[src/rtl/fft_loader_pkg.sv]
// Shared types and constants for the fft_adc_loader block: FSM states,
// frame geometry and the one-hot bank decode.
package fft_loader_pkg;

  localparam int unsigned FRAME_N = 2048;
  localparam int unsigned CNT_W   = 11;

  typedef enum logic [1:0] {
    IDLE,
    FILL,
    START,
    WAIT_FFT
  } state_t;

  // Bank select from the top two counter bits; one bit per fft_top iWE_k.
  function automatic logic [3:0] bank_onehot(input logic [1:0] bank);
    logic [3:0] oh;
    oh = '0;
    oh[bank] = 1'b1;
    return oh;
  endfunction

endpackage

[src/rtl/fft_loader_cnt.sv]
// 11-bit sample counter for one 2048-point frame: synchronous clear,
// increment, and a flag for the last sample slot (count 2047).
module fft_loader_cnt
  import fft_loader_pkg::*;
(
  input  logic             i_clk,
  input  logic             i_rst,
  input  logic             i_clr,
  input  logic             i_inc,
  output logic [CNT_W-1:0] o_cnt,
  output logic             o_last
);

  logic [CNT_W-1:0] r_cnt;

  // Wraps 2047 -> 0 naturally on the final increment of a frame.
  always_ff @(posedge i_clk) begin
    if (i_rst || i_clr) begin
      r_cnt <= '0;
    end else if (i_inc) begin
      r_cnt <= r_cnt + 1'b1;
    end
  end

  assign o_cnt  = r_cnt;
  assign o_last = (r_cnt == CNT_W'(FRAME_N - 1));

endmodule

[src/rtl/fft_adc_loader.sv]
// Streams ADC samples into the four fft_top input banks, then pulses iSTART.
// Optional macro FFT_LOADER_OFFSET_BIN_EN: treat iDATA as offset-binary.
module fft_adc_loader
  import fft_loader_pkg::*;
#(
  parameter int unsigned DATA_W = 16,
  parameter int unsigned ADDR_W = 9,
  parameter int unsigned BANKS  = 4
) (
  input  logic              iCLK,
  input  logic              iRESET,
  input  logic              iEN,
  input  logic              iVALID,
  input  logic [DATA_W-1:0] iDATA,
  input  logic              iFFT_RDY,
  output logic [DATA_W-1:0] oDATA,
  output logic [ADDR_W-1:0] oADDR_WR,
  output logic [BANKS-1:0]  oWE,
  output logic              oSTART,
  output logic              oBUSY,
  output logic              oOVF
);

  state_t            r_state;
  logic [DATA_W-1:0] r_data;
  logic [ADDR_W-1:0] r_addr;
  logic [BANKS-1:0]  r_we;
  logic              r_start;
  logic              r_ovf;
  logic              r_rdy_d;

  logic [CNT_W-1:0]  w_cnt;
  logic              w_last;
  logic              w_cnt_clr;
  logic              w_cnt_inc;
  logic              w_rdy_rise;
  logic [DATA_W-1:0] w_sample;

`ifdef FFT_LOADER_OFFSET_BIN_EN
  assign w_sample = {~iDATA[DATA_W-1], iDATA[DATA_W-2:0]};
`else
  assign w_sample = iDATA;
`endif

  assign w_rdy_rise = iFFT_RDY & ~r_rdy_d;

  // Abort in FILL clears the count even if a sample is written that cycle.
  assign w_cnt_clr = (r_state == IDLE) || ((r_state == FILL) && !iEN);
  assign w_cnt_inc = (r_state == FILL) && iEN && iVALID;

  fft_loader_cnt u_cnt (
    .i_clk  (iCLK),
    .i_rst  (iRESET),
    .i_clr  (w_cnt_clr),
    .i_inc  (w_cnt_inc),
    .o_cnt  (w_cnt),
    .o_last (w_last)
  );

  always_ff @(posedge iCLK) begin
    if (iRESET) begin
      r_state <= IDLE;
      r_data  <= '0;
      r_addr  <= '0;
      r_we    <= '0;
      r_start <= 1'b0;
      r_ovf   <= 1'b0;
      r_rdy_d <= 1'b0;
    end else begin
      r_we    <= '0;
      r_start <= 1'b0;
      r_rdy_d <= iFFT_RDY;
      case (r_state)
        IDLE: begin
          if (iEN) begin
            r_state <= FILL;
          end
        end
        FILL: begin
          if (iVALID) begin
            r_data <= w_sample;
            r_addr <= w_cnt[ADDR_W-1:0];
            r_we   <= bank_onehot(w_cnt[CNT_W-1 -: 2]);
          end
          if (!iEN) begin
            r_state <= IDLE;
          end else if (iVALID && w_last) begin
            r_state <= START;
          end
        end
        START: begin
          r_start <= 1'b1;
          r_state <= WAIT_FFT;
          if (iVALID) begin
            r_ovf <= 1'b1;
          end
        end
        WAIT_FFT: begin
          if (iVALID) begin
            r_ovf <= 1'b1;
          end
          if (w_rdy_rise) begin
            r_state <= iEN ? FILL : IDLE;
          end
        end
        default: r_state <= IDLE;
      endcase
    end
  end

  assign oDATA    = r_data;
  assign oADDR_WR = r_addr;
  assign oWE      = r_we;
  assign oSTART   = r_start;
  assign oBUSY    = (r_state != IDLE);
  assign oOVF     = r_ovf;

endmodule

[config.mk]
export PLATFORM = ihp-sg13g2
export DESIGN_NAME = fft_adc_loader
export DESIGN_NICKNAME = d
export VERILOG_FILES = /design/src/rtl/fft_loader_pkg.sv /design/src/rtl/fft_loader_cnt.sv /design/src/rtl/fft_adc_loader.sv
export SDC_FILE = /design/constraint.sdc
export NUM_CORES = 1
export LEC_CHECK = 0
export BUFFER_PORTS_ARGS = -buffer_cell sg13g2_buf_2
export CORE_UTILIZATION = 35
export CTS_CLUSTER_SIZE = 7
export DETAILED_ROUTE_END_ITERATION = 12
export MAX_ROUTING_LAYER = Metal4
export REMOVE_ABC_BUFFERS = 1
export SLEW_MARGIN = 0
export SYNTH_ARGS = -nofsm -noshare
export SYNTH_HDL_FRONTEND = slang
export SYNTH_SLANG_ARGS = --single-unit
export TNS_END_PERCENT = 20
[constraint.sdc]
create_clock -name iCLK -period 1.1 [get_ports iCLK]
set_clock_uncertainty 0.05 [all_clocks]
set_input_delay 0 -clock iCLK [delete_from_list [all_inputs] [get_ports iCLK]]
set_output_delay 0 -clock iCLK [all_outputs]
set_load 0.02 [all_outputs]
==> reports/metrics.cfg <==
[timing]
max_clock_freq_mhz=942
grt_setup_unrepaired=true
drv_fanout=0
timing.hold.ws_ps=246
min_period_ps=1060
slew_headroom=0.910
layout_setup_ws_ps=38.2
tightestPinTransition_ps=226
finalSetupTns_ps=0
fin_crit_sh=0.965
setup_viol=0
hold_violations=0
slew_viol_final=0

[place]
hpwl_mm=5.07
gp_congestion=0.563
dp_slack_ps=39.2
place.port_buffers=52

[cts]
clock_path_buffers=2
clk_pin_slew_ps=40
clock-root-buffer=buf_4
clkSinkCount=45
cts_tree=built
htreeDepth=3
cts_buffers=9
post_cts.repair.setup_buffers=0
worstSkewPairLatency_ps=230

[routing]
dr.first_iter.drc_count=72
drc=0
drtAntennaViolNets=0
dr.pass1.iters=4
vias=1719
wirelength_mm=6.80
via_per_inst=5.00
wl_per_cell_um=19.8

[logic_synthesis]
ys.warnings.count=1
syn_area_per_cell_um2=17.6
synth_comb_area_leader=simple AND/OR/NAND/NOR gates
ys_types=22
ys_seq_elements=45
synth_area_um2=3570
yosys.area_share.simple=0.217
synthXorXnorAreaFrac=0.0203
synthCells=203
synth_top_flop_cell=dfrbpq_1
synth-compound-area-share=0.104
yosysSeqAreaShare=0.617
synthMuxAreaShare=0

[critical_path]
critPathCaptureType=flip-flop
slowest_stage=nor4_1
crit_type=reg -> reg
cp_max_fo=7
arrival_ps=1120
cp-start-kind=flip-flop
cp.required_ps=1150
crit_chain=nand3b_1 -> buf_2 -> nor4_1 -> nand3b_1 -> o21ai_1
max_stage_delay_ps=240
worst_path_most_repeated_cell=nand3b_1
cpLargestDelayFamily=simple AND/OR/NAND/NOR gates
cp-startpoint=r_state[1]$_SDFFE_PP0P_
critPathBufInv=1
r2r-start=r_state[1]$_SDFFE_PP0P_

[cells_and_area]
antenna_cells=0
final_cell_mix=buf_2, nand2_1, tiehi
regArea_um2=2210
fillCellCount=570
area_growth_pct=38.5
drive_above_1_share=0.203
multiInputGateArea_um2=1220
final_nets=364
final_common_cell=buf_2

[floorplanning]
rows=26
die_w_um=136
ios=53
initial_utilization=0.363
die_area_um2=18500
well_tap_count=0
coreArea_um2=9860
die_h_um=136

[global_routing]
grt_pass1_wl_mm=11.1
track_usage=0.0752
grt_max_degree=9
antenna_found_initial=0
grt-ovfl-total=0
grt_pass1_vias=1784

[run]
max-cap-violations=0

[power_and_ir_drop]
power_density_nw_per_um2=626
ir_worst_vdd_v=0.00387
power.leakage_nw=331

[hold_path]
hold_start=oOVF$_SDFFE_PP0P_
hp-class=reg -> reg

[status]
status=finished, final reports clean

per-stage QoR:
step | instances | area, um^2 | utilization | power, mW
finish | 344 | 4950 | 0.502 | 3.10
global route | 344 | 4950 | 0.502 | 3.21
CTS | 344 | 4930 | 0.500 | 3.12
detailed placement | 312 | 4460 | 0.452 | 2.40
global placement | 312 | 4460 | 0.452 | 2.40
floorplan | 234 | 3790 | - | 2.32
final timing paths:
| path | to | slack (ps) | depth (start not counted) |
|---|---|---|---|
| max | r_state[1]$_SDFFE_PP0P_ | 40 | 5 |
| min | oOVF$_SDFFE_PP0P_ | 250 | 2 |
| max reg2reg | r_state[1]$_SDFFE_PP0P_ | 40 | 5 |
| min reg2reg | oOVF$_SDFFE_PP0P_ | 250 | 2 |
synthesized netlist by cell type (3+ instances only):
master | instances | area (um^2)
nand3_1 | 3 | 27.2
nand2_1 | 54 | 392
nor4_1 | 6 | 65.3
or3_1 | 6 | 76.2
dfrbpq_1 | 45 | 2200
buf_1 | 11 | 79.8
a21oi_1 | 34 | 308
o21ai_1 | 7 | 63.5
nor2_1 | 7 | 50.8
nor3_1 | 4 | 36.3
inv_1 | 7 | 38.1
nand3b_1 | 3 | 38.1
xnor2_1 | 5 | 72.6
cell type report:
| type | count | share of cell area |
|---|---|---|
| clock buffers | 9 | 0.0264 |
| clock inverters | 3 | 0.00330 |
| inverters | 7 | 0.00770 |
| multi-input cells | 137 | 0.247 |
| flip-flops and latches | 45 | 0.446 |
| tie cells | 45 | 0.0660 |
| repair buffers | 98 | 0.204 |
kinds of logic after synthesis:
logic type / count (synthesis)
other: 1
flip-flops: 45
AND/OR/NAND/NOR: 91
buffers and inverters: 20
XOR/XNOR: 5
AO/OA/AOI/OAI: 41
timing repair:
item                                   CTS  global route
gates resized for setup                  0             8
setup endpoints to repair                0            28
endpoints found under the hold margin   20             0
hold buffers                            20             0
worst reg2reg max path, stage by stage, from the launching register on:
cell,delay (ps)
dfrbpq_1,190
nand3b_1,140
buf_2,140
nor4_1,240
nand3b_1,130
o21ai_1,50
per-layer routing:
metal   up-vias  global-route usage  routed length, um
Metal1      955                   -                  -
Metal4        0                   0                 22
Metal2      754               0.138               3780
Metal3       10              0.0843               3000
Metal5        -                   -                  0
state kept, by name, indices dropped and copies added, names as in the netlist:
| register | flops |
|---|---|
| u_cnt.o_cnt | 11 |
| oADDR_WR | 9 |
| oDATA | 16 |
| r_state | 2 |
| oOVF | 1 |
| oWE | 4 |
| r_rdy_d | 1 |
| oSTART | 1 |
report_power, final:
| part | switching [mW] | internal (mW) | total [mW] |
|---|---|---|---|
| clock network | 0.371 | 0.309 | 0.681 |
| logic | 0.0893 | 0.0890 | 0.178 |
| registers | 0.00614 | 2.23 | 2.24 |
| total | 0.467 | 2.63 | 3.10 |
Note: power is estimated with default switching activity, not from simulation.
